`src/rtl/module_top_gray_display.sv`:
```
`default_nettype none
// ============================================================================
// Module      : module_top_gray_display
// Description : Synchronises a 4-bit Gray-code switch bus and a digit-select
//               line, converts the code to binary 0..15, splits it into BCD
//               units/tens, and drives one registered 7-segment digit.
// Revision    : 1.0 - initial release
// ============================================================================
module module_top_gray_display #(
  parameter int SYNC_STAGES = 2  // legal values: 2 or 3
) (
  input  logic       clk,
  input  logic       rst,
  input  logic [3:0] gray_code,
  input  logic       show_decades,
  output logic [6:0] display_code
);

  // Each synchroniser stage carries {show_decades, gray_code} so both inputs
  // see identical delay and stay aligned.
  logic [SYNC_STAGES-1:0][4:0] sync_q;
  logic [SYNC_STAGES-1:0][4:0] sync_d;

  logic [6:0] display_q;
  logic [6:0] display_d;

  logic [3:0] gray_sync;
  logic       sel_tens;
  logic [3:0] bin_value;
  logic [3:0] units;
  logic [3:0] tens;
  logic [3:0] digit;

  // Synchroniser chain: stage 0 samples the raw pins, later stages shift.
  generate
    for (genvar i = 0; i < SYNC_STAGES; i++) begin : g_sync_stage
      if (i == 0) begin : g_first
        always_comb sync_d[i] = {show_decades, gray_code};
      end else begin : g_rest
        always_comb sync_d[i] = sync_q[i-1];
      end
    end
  endgenerate

  // Gray-to-binary on the last synchroniser stage, then BCD split and digit select.
  always_comb begin
    gray_sync    = sync_q[SYNC_STAGES-1][3:0];
    sel_tens     = sync_q[SYNC_STAGES-1][4];
    bin_value[3] = gray_sync[3];
    bin_value[2] = bin_value[3] ^ gray_sync[2];
    bin_value[1] = bin_value[2] ^ gray_sync[1];
    bin_value[0] = bin_value[1] ^ gray_sync[0];
    if (bin_value >= 4'd10) begin
      tens  = 4'd1;
      units = bin_value - 4'd10;
    end else begin
      tens  = 4'd0;
      units = bin_value;
    end
    digit = sel_tens ? tens : units;
  end

  // Seven-segment encoding, {g,f,e,d,c,b,a}; out-of-range digits blank.
  always_comb begin
    display_d = 7'h00;
    case (digit)
      4'd0:    display_d = 7'h3F;
      4'd1:    display_d = 7'h06;
      4'd2:    display_d = 7'h5B;
      4'd3:    display_d = 7'h4F;
      4'd4:    display_d = 7'h66;
      4'd5:    display_d = 7'h6D;
      4'd6:    display_d = 7'h7D;
      4'd7:    display_d = 7'h07;
      4'd8:    display_d = 7'h7F;
      4'd9:    display_d = 7'h6F;
      default: display_d = 7'h00;
    endcase
  end

  // State update: reset clears the synchronisers and blanks the display.
  always_ff @(posedge clk) begin
    if (rst) begin
      sync_q    <= '0;
      display_q <= 7'h00;
    end else begin
      sync_q    <= sync_d;
      display_q <= display_d;
    end
  end

  assign display_code = display_q;

endmodule
`default_nettype wire

```
`config.mk`:
```
export PLATFORM = asap7
export DESIGN_NAME = module_top_gray_display
export DESIGN_NICKNAME = d
export VERILOG_FILES = /design/src/rtl/module_top_gray_display.sv
export SDC_FILE = /design/constraint.sdc
export NUM_CORES = 1
export LEC_CHECK = 0
export ABC_AREA = 1
export BUFFER_PORTS_ARGS = -buffer_cell BUFx2_ASAP7_75t_R
export CORE_MARGIN = 1.2
export CORE_UTILIZATION = 48
export CORNER = TC
export CTS_CLUSTER_DIAMETER = 40
export DETAILED_ROUTE_END_ITERATION = 8
export PLACE_DENSITY = 0.74
export SLEW_MARGIN = 20
export SYNTH_ARGS = -nofsm -noshare
export SYNTH_HDL_FRONTEND = slang
export SYNTH_SLANG_ARGS = --single-unit
export TNS_END_PERCENT = 5
```
`constraint.sdc`:
```
# times in ps, capacitances in fF
create_clock -name clk -period 205 [get_ports clk]
set_input_delay 20.5 -clock clk [delete_from_list [all_inputs] [get_ports clk]]
set_output_delay 20.5 -clock clk [all_outputs]
set_load 3 [all_outputs]
```
==> reports/qor.txt, run 1 <==
Fin crit share -> 1.14
GR M3 Demand/Resource -> 0.0725
Antenna diodes -> 0
Total CTS buffers -> 3
CTS Sinks -> 17
Total Wirelength -> 127 um
Yosys cell types -> 16
1st-iter DRT viols -> 0
Placed instance area -> 12.1 um^2
Chip width -> 6.93 um
Cell Pwr Density -> 15900 nW/um^2
Setup TNS -> -98.0 ps
M4 usage in global routing -> 0.0197
Syn Inst Count -> 72
H-tree depth -> 1
I/O Buffers -> 13
Post-synth top area share -> 0.502
RD Place Congestion -> 0.453
Worst min-delay path category -> primary input to register
Final hold vios -> 0
Site row count -> 16
Worst VDD drop -> 4.16 mV
Critical Path RT -> 238 ps
Yosys Warn Count -> 1
Nets@finish -> 107
DR pass1 iterations -> 1
Min Tclk post-route -> 234 ps
Top cells by area, synth -> DFFHQNx1 50%, NOR2x1 8.0%, AOI21x1 7.1%
Slew @ Worst Pin -> 61.5 ps
Cell area after layout -> 12.9 um^2
CP Class -> register to register
Clk root buf -> BUFx2
Busiest layer in global routing -> M2
Vias in the first global route -> 613
Post-DP HPWL -> 104 um
CTS tree -> built
First-pass GRT wire length -> 242 um
Via count -> 609
Layout cell share with drive strength beyond 1 -> 0.424
Top FF cell, synth -> DFFHQNx1
Status -> complete, but fails checks
CP arrival -> 267 ps
DRC Markers -> 0
Syn Area/Cell -> 0.137 um^2
Slew margin rel. -> 0.808
Post-synth ARST share -> 0
Failing checks -> negative setup slack
Clock buffer depth -> 2
Synth area leader -> DFFHQNx1
Worst setup SP type -> register
Effective utilization at floorplan -> 0.510
Antenna Nets Post-Route -> 0
Commonest cells in the synthesized netlist -> 17 x DFFHQNx1, 13 x INVx1, 9 x NOR2x1, 7 x AND2x2, 6 x AOI21x1
Sequential-to-total area share from yosys stat -> 0.502
FF+latch count, synth -> 17
Fillers -> 105
GRT Util Overall -> 0.0396
Final WS setup -> -28.8 ps
Max-cap violations -> 0
Syn_nets -> 79
Wire per inst -> 0.969 um
Pleak -> 10.3 nW
Clk_skew -> 3.13 ps
Setup-failing EPs final -> 6
Clock slew at reported path FFs -> 28 ps
Worst skew pair latency -> 44 ps
Core Region -> 19.4 um^2
Cell Area, Synth -> 9.87 um^2
Die Span Y -> 6.93 um
Pin count of the biggest net entering global routing -> 12
RSZ-0062 raised after global routing -> true
Die area -> 48.1 um^2
Most common cell in the netlist -> DFFHQNx1
Fin. max-slew vios -> 0
M2 Track Usage GR -> 0.0781
P&R area growth vs syn -> 30.4%
I/O pins -> 14
Total grt overflow -> 0
Critical path peak fanout -> 6
FMAX -> 4280 MHz
Post-route total power -> 0.000205 W
Crit. End Element -> register
Via density -> 4.65
Final hold slack -> 2.59 ps
-- power by group --
part | internal, W | switching, W
Clock | 0.0000199 | 0.0000296
Combinational | 0.0000232 | 0.0000242
Sequential | 0.000105 | 0.00000297
Total | 0.000148 | 0.0000567
-- placed cells by master (no fill, tap or decap), types with 2 or more instances in the layout --
cell type,n
OAI21x1,3
XOR2x1,2
AOI21x1,6
DFFHQNx1,17
OA21x2,2
NAND2x1,4
AND3x1,2
NOR2x1,9
AND2x2,7
BUFx2,22
BUFx3,6
INVx1,13
-- through the flow --
stage | worst slack [ps] | instances | utilization
after floorplan | -29.1 | 72 | -
after global placement | -28.3 | 121 | 0.626
after detailed placement | -32.5 | 121 | 0.626
after CTS | -28.2 | 131 | 0.665
after global routing | -39.1 | 131 | 0.665
final | -28.8 | 131 | 0.665
-- flip-flops by register name, summed over array words and instances (netlist names) --
register,flops
sel_tens,1
gray_sync,3
bin_value,1
display_code,7
sync_d,5
-- what timing repair did --
item / in CTS / in global routing
gates resized for setup: 1 / 0
setup buffers: 1 / 0
setup endpoints to repair: 7 / 7
pin swaps: 2 / 0
hold endpoints to repair: 5 / 0
hold buffers: 5 / 0
-- metal layers --
| metal | wire length, um | up-vias |
|---|---|---|
| M7 | 0 | - |
| M1 | - | 267 |
| M4 | 11 | 9 |
| M6 | 0 | 0 |
| M3 | 59 | 32 |
| M5 | 6 | 0 |
| M2 | 50 | 301 |
-- worst paths after layout --
check	start	end	slack, ps	cells past startpoint
min reg2reg	sync_d[7]$_SDFF_PP0_	gray_sync[2]$_SDFF_PP0_	47	1
min	rst	display_code[3]$_SDFF_PP0_	3	2
max	gray_sync[1]$_SDFF_PP0_	display_code[0]$_SDFF_PP0_	-29	6
max reg2reg	gray_sync[1]$_SDFF_PP0_	display_code[0]$_SDFF_PP0_	-29	6
-- worst max-delay path, stage by stage (launching register included) --
cell and delay (ps):
DFFHQNx1 67, XOR2x2 37, XOR2x1 26, AOI21x1 30, AOI21x1 25, AND2x4 27
NOR2x2 9
-- cell type report --
class                      instances  area, um^2  share of cell area
multi-input combinational         41        4.29               0.333
clock buffer                       4       0.292              0.0227
sequential                        17        4.96               0.385
timing repair buffer              24        1.84               0.143
tap                               32       0.933              0.0725
inverter                          13       0.569              0.0442
-- cell families after synthesis --
group / count (synthesis) / synth area share
AOI/OAI and AO/OA: 12 / 0.136
and+or+nand+nor: 26 / 0.245
xor gates and xnor gates: 3 / 0.0517
buffers and inverters: 14 / 0.0650
DFF: 17 / 0.502
Power figures use the tool's default switching activity.
==> run 2: changes to the inputs <==
--- a/config.mk
+++ b/config.mk
@@ -8,11 +8,11 @@
 export ABC_AREA = 1
 export BUFFER_PORTS_ARGS = -buffer_cell BUFx2_ASAP7_75t_R
 export CORE_MARGIN = 1.2
-export CORE_UTILIZATION = 48
+export CORE_UTILIZATION = 53
 export CORNER = TC
 export CTS_CLUSTER_DIAMETER = 40
 export DETAILED_ROUTE_END_ITERATION = 8
-export PLACE_DENSITY = 0.74
+export PLACE_DENSITY = 0.78
 export SLEW_MARGIN = 20
 export SYNTH_ARGS = -nofsm -noshare
 export SYNTH_HDL_FRONTEND = slang
==> constraint.sdc (replaced) <==
# times in ps, capacitances in fF
create_clock -name clk -period 247 [get_ports clk]
set_input_delay 24.7 -clock clk [delete_from_list [all_inputs] [get_ports clk]]
set_output_delay 24.7 -clock clk [all_outputs]
set_load 3 [all_outputs]
==> run 2 against run 1 <==
Against the previous run: the flow now finishes without violations; hold slack better by 4.6 ps; worst setup slack gained 33 ps; global-route usage grew 0.12 points; utilization increased by 5.8 points; sequential share of layout area rose by 1.2 points; clock skew rose by 1.3 ps; critical path type unchanged; largest power group unchanged.
==> reports/qor.txt, run 2 (synthesis gave the netlist of run 1 again) <==
R2R setup slack -> 4 ps
First-pass GRT wire length -> 222 um
Via density -> 4.71
Vias in the first global route -> 607
Effective utilization at floorplan -> 0.571
Fin. max-slew vios -> 0
FF-to-FF End -> display_code[0]$_SDFF_PP0_
Final hold vios -> 0
Worst VDD drop -> 3.32 mV
Wire per inst -> 0.976 um
Core Region -> 17.3 um^2
I/O Buffers -> 13
Clk root buf -> BUFx2
Worst Setup SP -> gray_sync[2]$_SDFF_PP0_
Critical path peak fanout -> 6
RSZ-0062 raised after global routing -> true
Reg2reg start -> gray_sync[2]$_SDFF_PP0_
Post-CTS Setup Bufs -> 0
Layout cell share with drive strength beyond 1 -> 0.383
Critical path depth -> 6
Fin crit share -> 0.982
DR pass1 iterations -> 2
Antenna diodes -> 0
CTS tree -> built
P&R area growth vs syn -> 26.6%
Clk_skew -> 4.42 ps
Register Area -> 4.96 um^2
Power share of the combinational group -> 0.199
R2R cell count -> 6
Slew margin rel. -> 0.804
H-tree depth -> 1
I/O pins -> 14
Critical-path cell list -> XOR2x1 -> XOR2x1 -> AOI21x1 -> AOI21x1 -> AND2x4 -> NOR2x2
RD Place Congestion -> 0.467
Total Wirelength -> 121 um
Crit path to -> display_code[0]$_SDFF_PP0_
Total grt overflow -> 0
1st-iter DRT viols -> 10
CP Class -> register to register
Pleak -> 9.80 nW
Slew @ Worst Pin -> 62.6 ps
Crit path max-delay family -> flip-flops
Max-cap violations -> 0
CP arrival -> 274 ps
Multi-input gate area -> 4.27 um^2
Switch Pwr -> 0.0000473 W
Place WS -> 7.68 ps
Via count -> 584
Most frequent cells in the layout -> 21 x BUFx2, 17 x DFFHQNx1, 13 x INVx1
Worst skew pair latency -> 45 ps
Status -> completed
Chip width -> 6.72 um
Critical Path RT -> 279 ps
Min Tclk post-route -> 243 ps
Max reg flops -> 7
CTS Sinks -> 17
Post-CTS Resized -> 0
Total CTS buffers -> 3
Site row count -> 15
Commonest non-fill, non-tap cell in the layout -> BUFx2
Clk network pwr share -> 0.304
Clock slew at reported path FFs -> 31 ps
Die Span Y -> 6.72 um
Pin count of the biggest net entering global routing -> 12
Critical-path top delay cell -> DFFHQNx1
Worst min-delay path category -> primary input to register
P_int -> 0.000133 W
Fillers -> 81
Antenna Nets Post-Route -> 0
Worst setup SP type -> register
Sequential share of power -> 0.497
Final WS setup -> 4.41 ps
FMAX -> 4120 MHz
Final hold slack -> 7.17 ps
GRT Util Overall -> 0.0408
Cell Pwr Density -> 14400 nW/um^2
Bufs and invs on worst path -> 0
Post-DP HPWL -> 95 um
Setup-failing EPs final -> 0
Crit. End Element -> register
Die area -> 45.1 um^2
Nets@finish -> 102
DRC Markers -> 0
Sw Ratio -> 0.262
Worst path max stage delay -> 70 ps
Clock buffer depth -> 2
==> run 2: changes by cell type in the layout (fill, tap and decap cells not counted) <==
cell,delta
BUFx10,+1
AND3x1,+1
BUFx3,-5
BUFx2,-1
AND3x2,-1
==> run 2: power groups by stage <==
| stage | Clock [W] | Sequential, W | Combinational (W) |
|---|---|---|---|
| CTS | 0.0000550 | 0.0000896 | 0.0000361 |
| floorplan | 0 | 0.0000928 | 0.0000273 |
| global placement | 0 | 0.0000929 | 0.0000345 |
| finish | 0.0000547 | 0.0000896 | 0.0000358 |
| global route | 0.0000580 | 0.0000899 | 0.0000379 |
| detailed placement | 0 | 0.0000929 | 0.0000347 |
==> run 2: final cells by class <==
class,count,area share
Inverter,13,0.0455
Clock buffer,4,0.0338
Tap cell,30,0.0700
Multi-Input combinational cell,41,0.342
Sequential cell,17,0.397
Timing Repair Buffer,19,0.112
==> run 2: through the flow <==
step	instance area [um^2]	util	setup TNS, ps	total power (W)	std cells
2_1_floorplan	9.87	-	0	0.000120	72
3_3_place_gp	11.7	0.678	0	0.000127	115
3_5_place_dp	11.7	0.678	0	0.000128	115
4_1_cts	12.5	0.723	0	0.000181	124
5_1_grt	12.5	0.723	-6.94	0.000186	124
6_report	12.5	0.723	0	0.000180	124
==> run 2: worst min path at each step <==
stage | from | to | cells past startpoint
floorplan | gray_code[0] | sync_d[5]$_SDFF_PP0_ | 1
global placement | gray_code[2] | sync_d[7]$_SDFF_PP0_ | 2
finish | rst | sel_tens$_SDFF_PP0_ | 2
global route | rst | gray_sync[0]$_SDFF_PP0_ | 2
detailed placement | gray_code[2] | sync_d[7]$_SDFF_PP0_ | 2
CTS | rst | sel_tens$_SDFF_PP0_ | 2
==> run 2: worst register-to-register path, delay by kind of cell (launching register included) <==
kind / cells / stage delay (ps)
xor gates and xnor gates: 2 / 65
AOI/OAI and AO/OA: 2 / 58
DFF: 1 / 70
and+or+nand+nor: 2 / 37
==> run 2: routing by layer <==
layer  GRT usage  routed length [um]
M7             0                   0
M6             0                   0
M5        0.0190                   4
M4        0.0301                  14
M3        0.0742                  52
M2        0.0788                  49
==> run 2: repair_timing <==
| item | 4_1_cts | 5_1_grt |
|---|---|---|
| hold buffers | 5 | 0 |
| setup endpoints to repair | 0 | 2 |
| endpoints found under the hold margin | 5 | 0 |
==> run 3: changes to the inputs <==
--- a/config.mk
+++ b/config.mk
@@ -12,7 +12,7 @@
 export CORNER = TC
 export CTS_CLUSTER_DIAMETER = 40
 export DETAILED_ROUTE_END_ITERATION = 8
-export PLACE_DENSITY = 0.78
+export PLACE_DENSITY = 0.75
 export SLEW_MARGIN = 20
 export SYNTH_ARGS = -nofsm -noshare
 export SYNTH_HDL_FRONTEND = slang
==> run 3 against run 2 <==
Against the previous run: sequential share of layout area did not move; worst setup slack improved by 1.2 ps; routed wire length fell by 1.7%; via count fell by 2.2%; clock power barely moved; count of clock-buffer cells in the layout did not move; total power fell by 0.22%; combinational power barely moved; flip-flop and latch count did not move; sequential power barely moved; die area did not move; critical endpoint unchanged; largest power group unchanged.
==> reports/qor.txt, run 3 (synthesis gave the netlist of run 1 again) <==
CTS tree -> built
Cell Pwr Density -> 14400 nW/um^2
Antenna Nets Post-Route -> 0
Post-CTS Resized -> 0
Final cell count without fillers -> 124
Worst path max stage delay -> 70 ps
Fin. max-slew vios -> 0
R2R cell count -> 6
Min Tclk post-route -> 241 ps
RSZ-0062 raised after global routing -> true
Effective utilization at floorplan -> 0.571
WL M2 -> 50 um
Setup-failing EPs final -> 0
H-tree depth -> 1
Total Wirelength -> 119 um
Vias in the first global route -> 536
Most frequent cells in the layout -> 21 x BUFx2, 17 x DFFHQNx1, 13 x INVx1
Site row count -> 15
M3 wire length -> 50 um
I/O Buffers -> 13
Crit path to -> display_code[0]$_SDFF_PP0_
Post-DP HPWL -> 98 um
Fillers -> 97
Critical path peak fanout -> 6
Critical-path top delay cell -> DFFHQNx1
Worst setup SP type -> register
Worst VDD drop -> 3.73 mV
Clock buffer depth -> 2
Crit. End Element -> register
Critical-path cell list -> XOR2x1 -> XOR2x1 -> AOI21x1 -> AOI21x1 -> AND2x4 -> NOR2x2
CP arrival -> 273 ps
Max reg flops -> 7
Via count -> 571
First-pass GRT wire length -> 214 um
Multi-input gate area -> 4.27 um^2
Pleak -> 9.80 nW
CP Class -> register to register
Placed Cells -> 115
Fin crit share -> 0.977
Final WS setup -> 5.62 ps
Max-cap violations -> 0
Via density -> 4.60
Slew @ Worst Pin -> 61.8 ps
Setup TNS -> 0 ps
Critical path depth -> 6
Slew margin rel. -> 0.807
P&R area growth vs syn -> 26.6%
Layout cell share with drive strength beyond 1 -> 0.383
Clk root buf -> BUFx2
Post-layout util -> 0.723
Chip width -> 6.72 um
FF-to-FF End -> display_code[0]$_SDFF_PP0_
RD Place Congestion -> 0.462
Clk_skew -> 4.13 ps
Worst Setup SP -> gray_sync[2]$_SDFF_PP0_
R2R setup slack -> 6 ps
Die Span Y -> 6.72 um
FMAX -> 4140 MHz
Core Region -> 17.3 um^2
Worst skew pair latency -> 44 ps
Commonest non-fill, non-tap cell in the layout -> BUFx2
Clock slew at reported path FFs -> 30 ps
I/O pins -> 14
DRC Markers -> 0
1st-iter DRT viols -> 9
Total grt overflow -> 0
Register Area -> 4.96 um^2
CTS Sinks -> 17
Final hold vios -> 0
Place WS -> 6.31 ps
Crit path max-delay family -> flip-flops
Die area -> 45.1 um^2
DR WL M4 -> 14 um
Total CTS buffers -> 3
Final hold slack -> 7.36 ps
GRT Util Overall -> 0.0391
Critical Path RT -> 279 ps
Worst min-delay path category -> primary input to register
Reg2reg start -> gray_sync[2]$_SDFF_PP0_
Wire per inst -> 0.960 um
Antenna diodes -> 0
Status -> completed
Bufs and invs on worst path -> 0
Pin count of the biggest net entering global routing -> 12
DR pass1 iterations -> 2
Nets@finish -> 102
[run 3: routing by layer]
metal | track usage | share of wire | vias to the layer above
M1 | - | - | 257
M3 | 0.0668 | 0.42 | 25
M5 | 0.0170 | 0.025 | 0
M7 | 0 | 0 | -
M6 | 0 | 0 | 0
M4 | 0.0272 | 0.12 | 8
M2 | 0.0828 | 0.42 | 281
[run 3: worst reg2reg max path: stages, from the launching register on]
cell and delay (ps):
DFFHQNx1 70, XOR2x1 35, XOR2x1 29, AOI21x1 31, AOI21x1 27, AND2x4 28, NOR2x2 9
[run 3: timing repair]
| action | 4_1_cts | 5_1_grt |
|---|---|---|
| hold endpoints to repair | 5 | 0 |
| setup buffers | 0 | 0 |
| endpoints found under the setup margin | 0 | 1 |
| hold buffers | 5 | 0 |
[run 3: cell type report]
type                            instances  area share
Sequential cell                        17       0.397
Inverter                               13      0.0455
Clock buffer                            4      0.0338
Multi-Input combinational cell         41       0.342
Timing Repair Buffer                   19       0.112
Tap cell                               30      0.0700
[run 3: power by group]
part           internal, W  leakage, nW  switching, W
logic            0.0000164         5.43     0.0000193
clock network    0.0000294        0.512     0.0000250
registers        0.0000870         3.86    0.00000260
[run 3: how the worst min path moves through the flow]
stage | from | to | cells past startpoint
after global routing | rst | display_code[5]$_SDFF_PP0_ | 2
after global placement | gray_code[2] | sync_d[7]$_SDFF_PP0_ | 2
after CTS | rst | display_code[3]$_SDFF_PP0_ | 2
after floorplan | gray_code[0] | sync_d[5]$_SDFF_PP0_ | 1
final | rst | sel_tens$_SDFF_PP0_ | 2
after detailed placement | gray_code[3] | sync_d[8]$_SDFF_PP0_ | 2
[run 3: through the flow]
| step | instance area [um^2] | total power (W) |
|---|---|---|
| after detailed placement | 11.7 | 0.000128 |
| after floorplan | 9.87 | 0.000120 |
| after CTS | 12.5 | 0.000181 |
| after global routing | 12.5 | 0.000185 |
| after global placement | 11.7 | 0.000127 |
| final | 12.5 | 0.000180 |
